<file path="src/rtl/apb_slave_regbank.sv">
// apb_slave_regbank: APB completer with a word-addressed register bank.
// Responds to psel[SEL_IDX] and inserts WAIT_CYCLES wait states in every
// access phase.
// Optional feature macro: APB_SLAVE_ERR_EN. When defined, misaligned or
// out-of-window transfers complete with pslverr=1. When undefined, pslverr
// is tied low, misaligned addresses use the word index, and out-of-window
// accesses are silently dropped (writes) or read back as 0.

module apb_slave_regbank #(
  parameter int          SEL_IDX     = 0,
  parameter logic [31:0] BASE_ADDR   = 32'h8000_0000,
  parameter int          DEPTH       = 16,
  parameter int          WAIT_CYCLES = 0
) (
  input  logic        hclk,
  input  logic        hresetn,
  input  logic [2:0]  psel,
  input  logic        penable,
  input  logic        pwrite,
  input  logic [31:0] paddr,
  input  logic [31:0] pwdata,
  output logic [31:0] pr_data,
  output logic        pready,
  output logic        pslverr
);

  localparam int          IDX_W     = $clog2(DEPTH);
  localparam logic [31:0] WIN_BYTES = 32'(4 * DEPTH);
  localparam logic [3:0]  WAIT_INIT = 4'(WAIT_CYCLES);
  localparam logic [1:0]  SEL_BIT   = 2'(SEL_IDX);

  typedef enum logic {
    ST_IDLE,
    ST_ACCESS
  } state_e;

  state_e           state_q, state_d;
  logic [3:0]       cnt_q, cnt_d;
  logic             err_q, err_d;
  logic             pready_q, pready_d;
  logic             pslverr_q, pslverr_d;
  logic [31:0]      pr_data_q, pr_data_d;
  logic [31:0]      mem_q [DEPTH];

  logic             sel;
  logic [31:0]      offset;
  logic             in_range;
  logic [IDX_W-1:0] index;
  logic             decode_err;
  logic             wr_en;
  logic             unused_psel;

  // Only one select bit belongs to this completer; the rest are deliberately ignored.
  assign unused_psel = ^psel;
  assign sel         = psel[SEL_BIT];

  // Addresses below the base wrap to huge offsets and fall out of the window.
  assign offset   = paddr - BASE_ADDR;
  assign in_range = (offset < WIN_BYTES);
  assign index    = paddr[IDX_W+1:2];

`ifdef APB_SLAVE_ERR_EN
  assign decode_err = (paddr[1:0] != 2'b00) || !in_range;
`else
  assign decode_err = !in_range;
`endif

  // Next-state logic: setup capture, wait-state countdown, completion and abort.
  always_comb begin
    state_d   = state_q;
    cnt_d     = cnt_q;
    err_d     = err_q;
    pr_data_d = pr_data_q;
    wr_en     = 1'b0;
    case (state_q)
      ST_IDLE: begin
        if (sel && !penable) begin
          state_d = ST_ACCESS;
          cnt_d   = WAIT_INIT;
          err_d   = decode_err;
          if (!pwrite) begin
            pr_data_d = decode_err ? 32'h0 : mem_q[index];
          end
        end
      end
      ST_ACCESS: begin
        if (!sel || !penable) begin
          state_d = ST_IDLE;
          cnt_d   = 4'd0;
        end else if (cnt_q != 4'd0) begin
          cnt_d = cnt_q - 4'd1;
        end else begin
          wr_en   = pwrite && !err_q;
          state_d = ST_IDLE;
        end
      end
      default: begin
        state_d = ST_IDLE;
        cnt_d   = 4'd0;
      end
    endcase
    pready_d = (state_d == ST_ACCESS) && (cnt_d == 4'd0);
`ifdef APB_SLAVE_ERR_EN
    pslverr_d = pready_d && err_d;
`else
    pslverr_d = 1'b0;
`endif
  end

  // Control and response registers; an asynchronous reset drops any transfer in flight.
  always_ff @(posedge hclk or negedge hresetn) begin
    if (!hresetn) begin
      state_q   <= ST_IDLE;
      cnt_q     <= 4'd0;
      err_q     <= 1'b0;
      pready_q  <= 1'b0;
      pslverr_q <= 1'b0;
      pr_data_q <= 32'h0;
    end else begin
      state_q   <= state_d;
      cnt_q     <= cnt_d;
      err_q     <= err_d;
      pready_q  <= pready_d;
      pslverr_q <= pslverr_d;
      pr_data_q <= pr_data_d;
    end
  end

  // Register bank: written only on an error-free write completion edge.
  always_ff @(posedge hclk or negedge hresetn) begin
    if (!hresetn) begin
      for (int i = 0; i < DEPTH; i++) begin
        mem_q[i] <= 32'h0;
      end
    end else if (wr_en) begin
      mem_q[index] <= pwdata;
    end
  end

  assign pr_data = pr_data_q;
  assign pready  = pready_q;
  assign pslverr = pslverr_q;

endmodule

</file>
<file path="config.mk">
export PLATFORM = asap7
export DESIGN_NAME = apb_slave_regbank
export DESIGN_NICKNAME = d
export VERILOG_FILES = /design/src/rtl/apb_slave_regbank.sv
export SDC_FILE = /design/constraint.sdc
export NUM_CORES = 1
export LEC_CHECK = 0
export BUFFER_PORTS_ARGS = -buffer_cell BUFx3_ASAP7_75t_R
export CORE_MARGIN = 2
export CORE_UTILIZATION = 60
export CORNER = BC
export DETAILED_ROUTE_END_ITERATION = 10
export PLACE_DENSITY = 0.85
export SLEW_MARGIN = 20
export SYNTH_ARGS = -nofsm -noshare
export SYNTH_HDL_FRONTEND = slang
export SYNTH_SLANG_ARGS = --single-unit
</file>
<file path="constraint.sdc">
# times in ps, capacitances in fF
create_clock -name hclk -period 310 [get_ports hclk]
set_clock_uncertainty 20 [all_clocks]
set_input_delay 62 -clock hclk [delete_from_list [all_inputs] [get_ports hclk]]
set_output_delay 62 -clock hclk [all_outputs]
set_load 1 [all_outputs]
</file>
<file path="asap7_excerpts/config.mk">
# Excerpt of asap7/config.mk
# A value set with ?= is a default, which the design's own settings replace.
export DONT_USE_CELLS          = *x1p*_ASAP7* *xp*_ASAP7*
export DONT_USE_CELLS          += SDF* ICG*
export PLACE_DENSITY ?= 0.60
export MIN_ROUTING_LAYER       ?= M2
export MIN_CLK_ROUTING_LAYER   ?= M4
export MAX_ROUTING_LAYER       ?= M7
</file>
<file path="asap7_excerpts/tech.lef">
# Excerpt of asap7/lef/asap7_tech_1x_201209.lef
LAYER M1
  TYPE ROUTING ;
  DIRECTION VERTICAL ;
  PITCH 0.036 ;
  WIDTH 0.018 ;
END M1
LAYER M2
  TYPE ROUTING ;
  DIRECTION HORIZONTAL ;
  WIDTH 0.018 ;
  PITCH 0.045 0.036 ;
END M2
LAYER M3
  TYPE ROUTING ;
  DIRECTION VERTICAL ;
  PITCH 0.036 ;
  WIDTH 0.018 ;
END M3
LAYER M4
  TYPE ROUTING ;
  DIRECTION HORIZONTAL ;
  PITCH 0.048 ;
  WIDTH 0.024 ;
END M4
LAYER M5
  TYPE ROUTING ;
  DIRECTION VERTICAL ;
  PITCH 0.048 ;
  WIDTH 0.024 ;
END M5
LAYER M6
  TYPE ROUTING ;
  DIRECTION HORIZONTAL ;
  PITCH 0.064 ;
  WIDTH 0.032 ;
END M6
LAYER M7
  TYPE ROUTING ;
  DIRECTION VERTICAL ;
  PITCH 0.064 ;
  WIDTH 0.032 ;
  TYPE ROUTING ;
  DIRECTION VERTICAL ;
END M7
# Excerpt of asap7/lef/asap7sc7p5t_28_R_1x_220121a.lef
SITE asap7sc7p5t
  CLASS CORE ;
  SIZE 0.054 BY 0.270 ;
END asap7sc7p5t
</file>
<file path="asap7_excerpts/setRC.tcl">
# Excerpt of asap7/setRC.tcl
# kohm/um and fF/um, for estimates until the routed wires are extracted.
set_layer_rc -layer M2 -resistance 4.62311E-02 -capacitance 1.84542E-01
set_layer_rc -layer M3 -resistance 3.63251E-02 -capacitance 1.53955E-01
set_layer_rc -layer M4 -resistance 2.03083E-02 -capacitance 1.89434E-01
set_layer_rc -layer M5 -resistance 1.93005E-02 -capacitance 1.71593E-01
set_layer_rc -layer M6 -resistance 1.18619E-02 -capacitance 1.76146E-01
set_layer_rc -layer M7 -resistance 1.25311E-02 -capacitance 1.47030E-01
set_wire_rc -signal -resistance 3.23151E-02 -capacitance 1.73323E-01
set_wire_rc -clock -resistance 5.13971E-02 -capacitance 1.44549E-01
</file>
<file path="asap7_excerpts/cells.lib">
/* Excerpt of the cell library that the flow read, with its values unchanged. It holds, for a
   selection of cell families, the type with the most instances after synthesis of the first run.
   Some cells of the worst setup path after synthesis of the first run are included. Delay tables
   are given for some arcs of that path. The other tables are samples, cut to their first index
   points. All files have the units and conditions of the first. Everything else is left out. */
/* asap7/lib/NLDM/asap7sc7p5t_AO_RVT_FF_nldm_211120.lib.gz */
library (asap7sc7p5t_AO_RVT_FF_nldm_211120) {
  delay_model : table_lookup;
  capacitive_load_unit (1,ff);
  leakage_power_unit : "1pW";
  time_unit : "1ps";
  voltage_unit : "1V";
  input_threshold_pct_fall : 50;
  input_threshold_pct_rise : 50;
  nom_temperature : 0;
  nom_voltage : 0.77;
  output_threshold_pct_fall : 50;
  output_threshold_pct_rise : 50;
  slew_lower_threshold_pct_fall : 10;
  slew_lower_threshold_pct_rise : 10;
  slew_upper_threshold_pct_fall : 90;
  slew_upper_threshold_pct_rise : 90;
  operating_conditions (PVT_0P77V_0C) {
    process : 1;
    temperature : 0;
    voltage : 0.77;
  }
  lu_table_template (delay_template_7x7_x1) {
    variable_1 : input_net_transition;
    variable_2 : total_output_net_capacitance;
  }
  cell (AO21x1_ASAP7_75t_R) {
    area : 0.08748;
    leakage_power () {
      value : 82.0151;
    }
    pin (Y) {
      direction : output;
      function : "(A1 * A2) + (B)";
    }
    pin (A1) {
      direction : input;
      capacitance : 0.620008;
    }
    pin (A2) {
      direction : input;
      capacitance : 0.634173;
    }
    pin (B) {
      direction : input;
      capacitance : 0.634463;
    }
  }
  cell (AO21x2_ASAP7_75t_R) {
    area : 0.10206;
    pin (Y) {
      direction : output;
      function : "(A1 * A2) + (B)";
      timing () {
        related_pin : "A2";
        timing_sense : positive_unate;
        timing_type : combinational;
        cell_rise (delay_template_7x7_x1) {
          index_1 ("5, 10, 20, 40, 80, 160, 320");
          index_2 ("1.44, 2.88, 5.76, 11.52, 23.04, 46.08, 92.16");
          values ( \
            "15.0702, 17.6039, 21.9583, 29.8937, 45.2308, 75.6512, 136.405", \
            "16.5757, 19.0694, 23.4483, 31.4018, 46.6684, 77.0979, 137.851", \
            "19.1779, 21.6981, 26.057, 33.9967, 49.3432, 79.7698, 140.532", \
            "22.9414, 25.502, 29.9545, 37.9342, 53.3079, 83.7399, 144.506", \
            "27.7747, 30.4032, 34.8592, 42.9282, 58.3882, 88.8906, 149.673", \
            "33.9105, 36.7729, 41.346, 49.4267, 64.6809, 95.2484, 156.081", \
            "41.2104, 44.4412, 49.3897, 57.6921, 73.0892, 103.37, 164.332" \
          );
        }
      }
    }
    pin (A1) {
      direction : input;
      capacitance : 0.619635;
    }
    pin (A2) {
      direction : input;
      capacitance : 0.635558;
    }
    pin (B) {
      direction : input;
      capacitance : 0.635811;
    }
  }
}
/* asap7/lib/NLDM/asap7sc7p5t_INVBUF_RVT_FF_nldm_220122.lib.gz */
library (asap7sc7p5t_INVBUF_RVT_FF_nldm_211120) {
  lu_table_template (delay_template_7x7_x1) {
    variable_1 : input_net_transition;
    variable_2 : total_output_net_capacitance;
  }
  cell (BUFx3_ASAP7_75t_R) {
    area : 0.08748;
    pin (Y) {
      direction : output;
      function : "A";
      timing () {
        related_pin : "A";
        timing_sense : positive_unate;
        timing_type : combinational;
        cell_rise (delay_template_7x7_x1) {
          index_1 ("5, 10, 20, 40, 80, 160, 320");
          index_2 ("1.44, 2.88, 5.76, 11.52, 23.04, 46.08, 92.16");
          values ( \
            "11.5991, 13.2707, 16.1685, 21.4832, 31.7658, 52.1587, 92.8633", \
            "13.1278, 14.7776, 17.6644, 22.9715, 33.2555, 53.6453, 94.3518", \
            "15.8255, 17.495, 20.3944, 25.6585, 35.9459, 56.3511, 97.0527", \
            "19.397, 21.1285, 24.0605, 29.4169, 39.6587, 60.0748, 100.767", \
            "24.01, 25.8579, 28.8689, 34.2457, 44.549, 64.9698, 105.804", \
            "29.7434, 31.8028, 35.0564, 40.4207, 50.6544, 71.1613, 111.883", \
            "36.184, 38.5544, 42.1955, 48.0169, 58.3653, 78.6883, 119.356" \
          );
        }
      }
    }
    pin (A) {
      direction : input;
      capacitance : 0.693513;
    }
  }
  cell (INVx1_ASAP7_75t_R) {
    area : 0.04374;
    leakage_power () {
      value : 32.6162;
    }
    pin (Y) {
      direction : output;
      function : "!A";
    }
    pin (A) {
      direction : input;
      capacitance : 0.683716;
    }
  }
}
/* asap7/lib/NLDM/asap7sc7p5t_SIMPLE_RVT_FF_nldm_211120.lib.gz */
library (asap7sc7p5t_SIMPLE_RVT_FF_nldm_250407) {
  lu_table_template (delay_template_7x7) {
    variable_1 : input_net_transition;
    variable_2 : total_output_net_capacitance;
  }
  power_lut_template (power_template_7x7) {
    variable_1 : input_transition_time;
    variable_2 : total_output_net_capacitance;
  }
  cell (AND5x2_ASAP7_75t_R) {
    area : 0.2916;
    pin (Y) {
      direction : output;
      function : "(A * B * C * D * E)";
      timing () {
        related_pin : "D";
        timing_sense : positive_unate;
        timing_type : combinational;
        cell_rise (delay_template_7x7) {
          index_1 ("5, 10, 20, 40, 80, 160, 320");
          index_2 ("5.76, 11.52, 23.04, 46.08, 92.16, 184.32, 368.64");
          values ( \
            "35.7028, 44.7814, 60.9425, 91.6865, 152.499, 273.962, 516.817", \
            "36.7205, 45.7916, 61.9749, 92.7058, 153.518, 274.973, 517.808", \
            "38.3119, 47.3859, 63.571, 94.3073, 155.121, 276.579, 519.412", \
            "40.7251, 49.857, 66.0272, 96.7995, 157.612, 279.085, 521.926", \
            "43.8366, 53.1216, 69.5145, 100.393, 161.228, 282.671, 525.494", \
            "47.8755, 57.3034, 73.8144, 104.893, 165.951, 287.387, 530.262", \
            "51.7123, 61.6117, 78.4196, 109.616, 170.697, 292.464, 535.357" \
          );
        }
      }
    }
    pin (A) {
      direction : input;
      capacitance : 1.08663;
    }
    pin (B) {
      direction : input;
      capacitance : 1.0386;
    }
    pin (C) {
      direction : input;
      capacitance : 1.07039;
    }
    pin (D) {
      direction : input;
      capacitance : 1.03709;
    }
    pin (E) {
      direction : input;
      capacitance : 1.02537;
    }
  }
  cell (NOR2x1_ASAP7_75t_R) {
    area : 0.08748;
    cell_leakage_power : 45.8729;
    leakage_power () {
      value : 45.8729;
    }
    pin (Y) {
      direction : output;
      function : "(!A * !B)";
      internal_power () {
        related_pin : "B";
        rise_power (power_template_7x7) {
          index_1 ("5, 10");
          index_2 ("0.72, 1.44, 2.88");
          values ( \
            "0.582777, 0.596245, 0.607077", \
            "0.567803, 0.578972, 0.593691" \
          );
        }
      }
    }
    pin (A) {
      direction : input;
      capacitance : 1.08944;
    }
    pin (B) {
      direction : input;
      capacitance : 1.10419;
    }
  }
}
/* asap7/lib/NLDM/asap7sc7p5t_SEQ_RVT_FF_nldm_220123.lib */
library (asap7sc7p5t_SEQ_RVT_FF_nldm_220123) {
  power_lut_template (passive_power_template_7x1) {
    variable_1 : input_transition_time;
  }
  cell (DFFASRHQNx1_ASAP7_75t_R) {
    area : 0.37908;
    leakage_power () {
      value : 190.671;
    }
    pin (QN) {
      direction : output;
      function : "IQN";
    }
    pin (CLK) {
      direction : input;
      capacitance : 0.503152;
      internal_power () {
        when : "(!D * !RESETN * !SETN * !QN)";
        rise_power (passive_power_template_7x1) {
          index_1 ("5, 10, 20");
          values ( \
            "0.3345, 0.32966, 0.324972" \
          );
        }
      }
    }
    pin (D) {
      direction : input;
      capacitance : 0.623429;
    }
    pin (RESETN) {
      direction : input;
      capacitance : 0.802909;
    }
    pin (SETN) {
      direction : input;
      capacitance : 1.16446;
    }
    ff (IQN,IQNN) {
      clear : "!SETN";
      clocked_on : "CLK";
      next_state : "!D";
      preset : "!RESETN";
    }
  }
}
</file>
# The excerpt's cells in the synthesized netlist of the first run
# synth_cells_by_type
cell_type	n	area_um2
DFFASRHQNx1	551	208.873
NOR2x1	517	45.227
AO21x1	487	42.603
INVx1	303	13.253
AO21x2	28	2.858
BUFx3	26	2.274
AND5x2	1	0.292
types not in the excerpt (22)	895	90.731
all cells	2808	406.111

# Cell delays on the worst setup path before layout of the first run
# No wires, ideal clock.
# synth_launch
kind	register -> register
launch_clock_arrival_ps	0.0
# synth_arcs
cell_type	pins	edges	input_transition_ps	output_load_fF	arc_delay_ps
DFFASRHQNx1	CLK -> QN	rise -> rise	0.0	4.71	50.9
AND4x1	D -> Y	rise -> rise	37.9	1.67	28.2
AND5x2	D -> Y	rise -> rise	16.6	5.01	36.6
BUFx6f	A -> Y	rise -> rise	22.6	6.12	17.6
AND4x1	C -> Y	rise -> rise	9.9	1.33	24.4
BUFx6f	A -> Y	rise -> rise	14.3	14.30	19.8
BUFx3	A -> Y	rise -> rise	17.9	6.35	20.4
AO21x2	A2 -> Y	rise -> rise	16.0	0.62	16.7
# synth_capture
t_arrival_ps	214.6
required_ps	275.4
setup_slack_ps	60.8

==> impl_metrics.yaml, run 1 <==
status:
  status: "complete, no violations"
power_and_ir_drop:
  p_per_area_nw_per_um2: 10000
  finalPower_mw: 4.52
  p_leak_nw: 246
  vdd_ir_drop_max_mv: 6.32
clock_network:
  cts_tree: "built"
  cts_buffers: 27
  clock_path_buffers: 3
  cts_sinks: 551
  cts_root_buf: "BUFx8"
  cts_max_level: 1
  cts_setup_buffers: 0
  clk_pin_slew_ps: 18
  clkLatencyLatePin_ps: 76
finish:
  area_growth_pct: 10.9
  antenna_cells: 0
  drive_gt1_share_pct: 19.7
  fin_nets: 3449
  n_fill_cell: 3010
  regArea_um2: 209
  mostFrequentLayoutCells: "DFFASRHQNx1 (551), TIEHIx1 (551), NOR2x1 (517), AO21x1 (487), INVx1 (302)"
  multi_input_area_um2: 162
setup_path:
  end_kind: "register"
  worstPathCellList: "AND4x1 > AND5x2 > AND4x2 > BUFx3 > NOR2x1 > AO21x1"
  cp.required_ps: 359
  slowest_delay_ps: 56
  rr_endpoint: "mem_q[130]$_DFFE_PN0P_"
  regToRegSetupSlack_ps: 18
  worst-path-buf-inv: 1
  worstPathArrival_ps: 341
  start_kind: "register"
  critical_path_class: "register to register"
  critPathSlowestCell: "DFFASRHQNx1"
  crit_fanout: 32
  r2r-start: "cnt_q[0]$_DFF_PN0_"
  ff2ff_path_depth: 6
  critical-path-top-delay-family: "simple AND/OR/NAND/NOR gates"
drt:
  initialDrtViolationCount: 1183
  m2Wirelength_mm: 2.56
  drt_pre_antenna_iters: 4
  drc: 0
  wl_m4_mm: 1.46
  ant_nets: 0
  drt_wl_total_mm: 8.93
  m3_length_mm: 4.64
  wl_per_cell_um: 2.46
  avgViaCountPerCell: 7.68
  vias: 27907
sta:
  tightest_slew_ps: 231
  relSlewSlack_pct: 27.7
  finalWorstSetupSlack_ps: 17.7
  fin_tns_setup_ps: 0
  finalHoldViolCount: 0
  fin_crit_ps: 292
  rsz0062_at_grt: "no"
  fmax_mhz: 3420
  finalSetupViolations: 0
  fin_crit_sh_pct: 94.3
  slew_viol_final: 0
floorplan:
  die_h_um: 30.0
  core_area_um2: 665
  dieArea_um2: 901
  die_x_um: 30.0
  ios: 105
  start_util_pct: 61.1
  row_count: 95
job:
  drv_cap: 0
logic_synthesis:
  yosys-top-cells-area: "DFFASRHQNx1 (51%), NOR2x1 (11%), AO21x1 (10%)"
  synth_top_area_share_pct: 51.4
  synth_area_um2: 406
  yosys_register_bits: 551
  ys_warn_count: 1
  synthCells: 2808
  yosysTopAreaCell: "DFFASRHQNx1"
  synth_seq_area_share_pct: 51.4
  syn_area_per_cell_um2: 0.145
  ys_types: 29
global_route:
  grt_usage_pct: 11.6
  grt_pass1_wl_mm: 13.8
  grt_max_degree: 75
  grt-ovfl-total: 0
  grt_pass1_vias: 25589
worst_hold_path:
  worstHoldEndpoint: "mem_q[131]$_DFFE_PN0P_"
  hold_class: "input pin to register"
  whs_path_depth: 3
  min-delay-start: "pwdata[3]"
placed_design:
  globalplace.congestion: 0.576
  port_buffers: 99
  hpwl_mm: 5.64
  dp_slack_ps: 30.5
[metal layers]
layer / vias to the layer above / share of wire (%) / GRT usage, %
M2: 15266 / 29 / 27.1
M5: 4 / 2.9 / 2.00
M6: 0 / 0.067 / 0
M3: 2515 / 52 / 25.3
M1: 9919 / - / -
M7: - / 0 / 0
M4: 203 / 16 / 2.16
[worst max path at each step]
stage / from / endpoint / slack, ps / depth (start not counted)
after floorplan: cnt_q[3]$_DFF_PN0_ / mem_q[107]$_DFFE_PN0P_ / 61 / 7
after global placement: pwrite / mem_q[132]$_DFFE_PN0P_ / 33 / 7
after detailed placement: pwrite / mem_q[130]$_DFFE_PN0P_ / 30 / 7
after CTS: cnt_q[0]$_DFF_PN0_ / mem_q[136]$_DFFE_PN0P_ / 26 / 6
after global routing: cnt_q[0]$_DFF_PN0_ / mem_q[42]$_DFFE_PN0P_ / 16 / 6
final: cnt_q[0]$_DFF_PN0_ / mem_q[130]$_DFFE_PN0P_ / 18 / 6
[flip-flops by register name, indices dropped and copies added (netlist names)]
name     flops
mem_q      512
err_q        1
state_q      1
pready       1
cnt_q        4
pr_data     32
[power breakdown]
part	total [mW]	switching [mW]	internal [mW]
clock network	1.84	0.907	0.935
logic	0.446	0.291	0.154
registers	2.23	0.000432	2.23
total	4.52	1.20	3.32
[per-stage QoR]
stage	instance area, um^2	util [%]	cells	hold WS, ps
floorplan	430	-	3358	17.6
global placement	435	65.4	3526	19.4
detailed placement	435	65.4	3526	19.5
CTS	450	67.7	3634	0.364
global route	450	67.8	3635	0.675
finish	450	67.8	3635	1.54
[worst register-to-register path: cells and delay by family (launching register included)]
kind                   cells  stage delay (ps)
flip-flops                 1               56
AND/OR/NAND/NOR            4              152
buffers and inverters      1               40
AO/OA/AOI/OAI              1               19
[synth_stat cells]
library cell	instances
AND2x2	4
AND3x1	14
AND4x1	8
AND5x1	2
AND5x2	1
AO21x1	487
AO21x2	28
AO32x1	33
AOI21x1	2
BUFx12f	3
BUFx2	185
BUFx3	26
BUFx4f	9
BUFx6f	30
DFFASRHQNx1	551
INVx1	303
NAND2x1	263
NOR2x1	517
NOR3x1	1
OA211x2	257
OA21x2	5
OA33x2	64
OAI21x1	1
OR2x2	2
OR3x1	5
OR4x1	4
OR5x1	1
TIEHIx1	1
TIELOx1	1
[cells by family (layout without fill, tap and decap cells)]
group	count (synthesis)	count (layout)	synth area share [%]
AO/OA/AOI/OAI	877	877	22.0
buffers and inverters	556	595	8.67
flip-flops	551	551	51.4
other	2	552	0.0215
AND/OR/NAND/NOR	822	822	17.8
[cell type report]
class,count,area share [%]
sequential,551,46.4
timing repair buffer,244,5.34
clock inverter,8,0.142
clock buffer,40,2.27
tap,238,1.54
multi-input combinational,1699,36.0
inverter,303,2.95
tie,552,5.36
[repair_timing]
item / in CTS / in global routing
hold buffers: 60 / 1
hold endpoints to repair: 570 / 2
resized for setup: 0 / 0
setup endpoints to repair: 0 / 0
Note: power is estimated with default switching activity, not from simulation.
==> inputs of run 2 (changes only) <==
ABC_AREA = 1   (was unset)
PLACE_DENSITY = 0.84   (was 0.85)
==> run 2 against run 1 <==
  * Global-route usage up 1.1 points
  * Critical path type unchanged
  * Synthesized cell count is 29% higher
  * First-iteration DRC count fell by 28%
  * Clock-buffer cell count grew 1
  * Utilization fell by 1.0 points
  * Register-to-register slack improved by 7 ps
  * Largest power group is now clock
==> impl_metrics.yaml, run 2 <==
clock_network:
  clkLatencyLatePin_ps: 81
  cts_tree: "built"
  cts_buffers: 29
  clk_pin_slew_ps: 15
  cts_max_level: 1
  cts_root_buf: "BUFx8"
  hold_buffers: 9
  clock_path_buffers: 3
  cts_setup_buffers: 0
  cts_resized: 0
  cts_sinks: 551
logic_synthesis:
  synth_top_area_share_pct: 42.1
  synth.most_common_cell: "OAI21x1"
  synth_seq_area_share_pct: 42.1
  ys_types: 25
  synth_ff_type: "DFFASRHQNx1"
  synth_common_cells: "OAI21x1 (1186), NAND2x1 (622), INVx1 (592)"
  yosys_register_bits: 551
  async_flop_share_pct: 100
  synthAdderAreaFrac_pct: 0
  syn_area_per_cell_um2: 0.137
  synth_compound_gate_area_share_pct: 34.1
  ys_warn_count: 1
  yosys.area_share.simple_pct: 13.0
  yosysTopAreaCell: "DFFASRHQNx1"
  synthCells: 3620
  synth_xor_area_share_pct: 0.0323
  yosys-top-cells-area: "DFFASRHQNx1 (42%), OAI21x1 (28%), NAND2x1 (11%)"
  synth_area_um2: 496
  synth_comb_area_leader: "compound AO/OA/AOI/OAI gates"
setup_path:
  crit_fanout: 32
  endpoint: "mem_q[483]$_DFFE_PN0P_"
  ff2ff_path_depth: 6
  end_kind: "register"
  critical_path_class: "register to register"
  crit_start: "cnt_q[2]$_DFF_PN0_"
  cp.required_ps: 348
  worstPathArrival_ps: 323
  r2r-start: "cnt_q[2]$_DFF_PN0_"
  start_kind: "register"
  regToRegSetupSlack_ps: 25
  rr_endpoint: "mem_q[483]$_DFFE_PN0P_"
power_and_ir_drop:
  p_leak_nw: 284
  switching_share_pct: 36.2
  p_comb_share_pct: 14.0
  power.share.clock_pct: 49.4
  finalPower_mw: 3.95
  vdd_ir_drop_max_mv: 8.22
  p_per_area_nw_per_um2: 7280
  power.switching_mw: 1.43
  internal_power_mw: 2.52
  p_seq_share_pct: 36.6
drt:
  initialDrtViolationCount: 848
  ant_nets: 0
  avgViaCountPerCell: 7.80
  m3_length_mm: 5.83
  drc: 0
  wl_per_cell_um: 2.57
  m2Wirelength_mm: 3.37
  drt_wl_total_mm: 11.4
  drt_pre_antenna_iters: 6
  vias: 34729
  wl_m4_mm: 1.98
worst_hold_path:
  hold_class: "input pin to asynchronous set/reset pin"
floorplan:
  die_h_um: 32.8
  start_util_pct: 61.0
  core_area_um2: 813
  dieArea_um2: 1070
  ios: 105
  die_x_um: 32.8
  row_count: 105
finish:
  stdcell_area_um2: 542
  antenna_cells: 0
  regArea_um2: 209
  utilization_pct: 66.7
  top_register: "mem_q"
  n_fill_cell: 4247
  multi_input_area_um2: 234
  mostFrequentLayoutCells: "OAI21x1 (1186), NAND2x1 (622), INVx1 (590), DFFASRHQNx1 (551), TIEHIx1 (551)"
  final_common_cell: "OAI21x1"
  fin_nets: 4240
  largest_reg_flops: 512
  area_growth_pct: 9.34
  drive_gt1_share_pct: 8.69
placed_design:
  port_buffers: 99
  hpwl_mm: 7.45
  globalplace.congestion: 0.570
  place_area_um2: 530
sta:
  tightest_slew_ps: 219
  fin_crit_ps: 285
  finalSetupViolations: 0
  fin_crit_sh_pct: 91.9
  rsz0062_at_grt: "no"
  fin_tns_setup_ps: 0
  slew_viol_final: 0
  holdWs_ps: 7.58
  relSlewSlack_pct: 31.6
  finalHoldViolCount: 0
  fmax_mhz: 3510
global_route:
  grt_usage_pct: 12.8
  grt-ovfl-total: 0
  grt_max_degree: 82
  grt_pass1_wl_mm: 17.6
  grt_pass1_vias: 30723
status:
  status: "complete, no violations"
job:
  drv_cap: 0
## run 2: power by group through the flow
stage	logic [mW]	clock network (mW)	registers (mW)
finish	0.553	1.95	1.44
global route	0.573	2.02	1.44
CTS	0.546	1.95	1.45
detailed placement	0.542	0	1.49
global placement	0.541	0	1.49
floorplan	0.399	0	1.49
## run 2: layer usage
| layer | track usage [%] | share of wire, % | up-vias |
|---|---|---|---|
| M6 | 0 | 0.070 | 0 |
| M7 | 0 | 0 | - |
| M5 | 1.71 | 2.2 | 8 |
| M1 | - | - | 11972 |
| M4 | 2.82 | 17 | 256 |
| M2 | 30.5 | 29 | 19352 |
| M3 | 27.0 | 51 | 3141 |
## run 2: layout make-up
class,count,share of cell area (%)
tap,263,1.41
inverter,601,4.93
clock buffer,41,1.97
sequential,551,38.5
timing repair buffer,270,5.48
tie,552,4.45
multi-input combinational,2164,43.1
clock inverter,10,0.156
## run 2: worst min-delay path by stage
| stage | slack, ps | depth (start not counted) | to |
|---|---|---|---|
| finish | 8 | 4 | mem_q[319]$_DFFE_PN0P_ |
| CTS | 5 | 8 | err_q$_DFFE_PN0P_ |
| detailed placement | 21 | 1 | err_q$_DFFE_PN0P_ |
| global route | 12 | 4 | mem_q[319]$_DFFE_PN0P_ |
| floorplan | 20 | 1 | err_q$_DFFE_PN0P_ |
| global placement | 21 | 1 | err_q$_DFFE_PN0P_ |
## run 2: cell families (layout without fill, tap and decap cells)
kind of cell              after synthesis  count (layout)
buffers and inverters                 903             922
xor gates and xnor gates                1               1
and+or+nand+nor                       714             714
AOI/OAI and AO/OA                    1449            1449
other                                   2             552
DFF                                   551             551
## run 2: critical path: stages, from the launching register on
cell	delay, ps
DFFASRHQNx1	55
AND4x1	48
NAND3x2	35
BUFx6f	24
BUFx6f	29
OAI21x1	15
OAI21x1	7
## run 2: through the flow
step	instances	worst slack, ps
4_1_cts	4452	28.2
6_report	4452	25.0
5_1_grt	4452	16.5
3_5_place_dp	4392	20.5
2_1_floorplan	4170	76.6
3_3_place_gp	4392	19.9
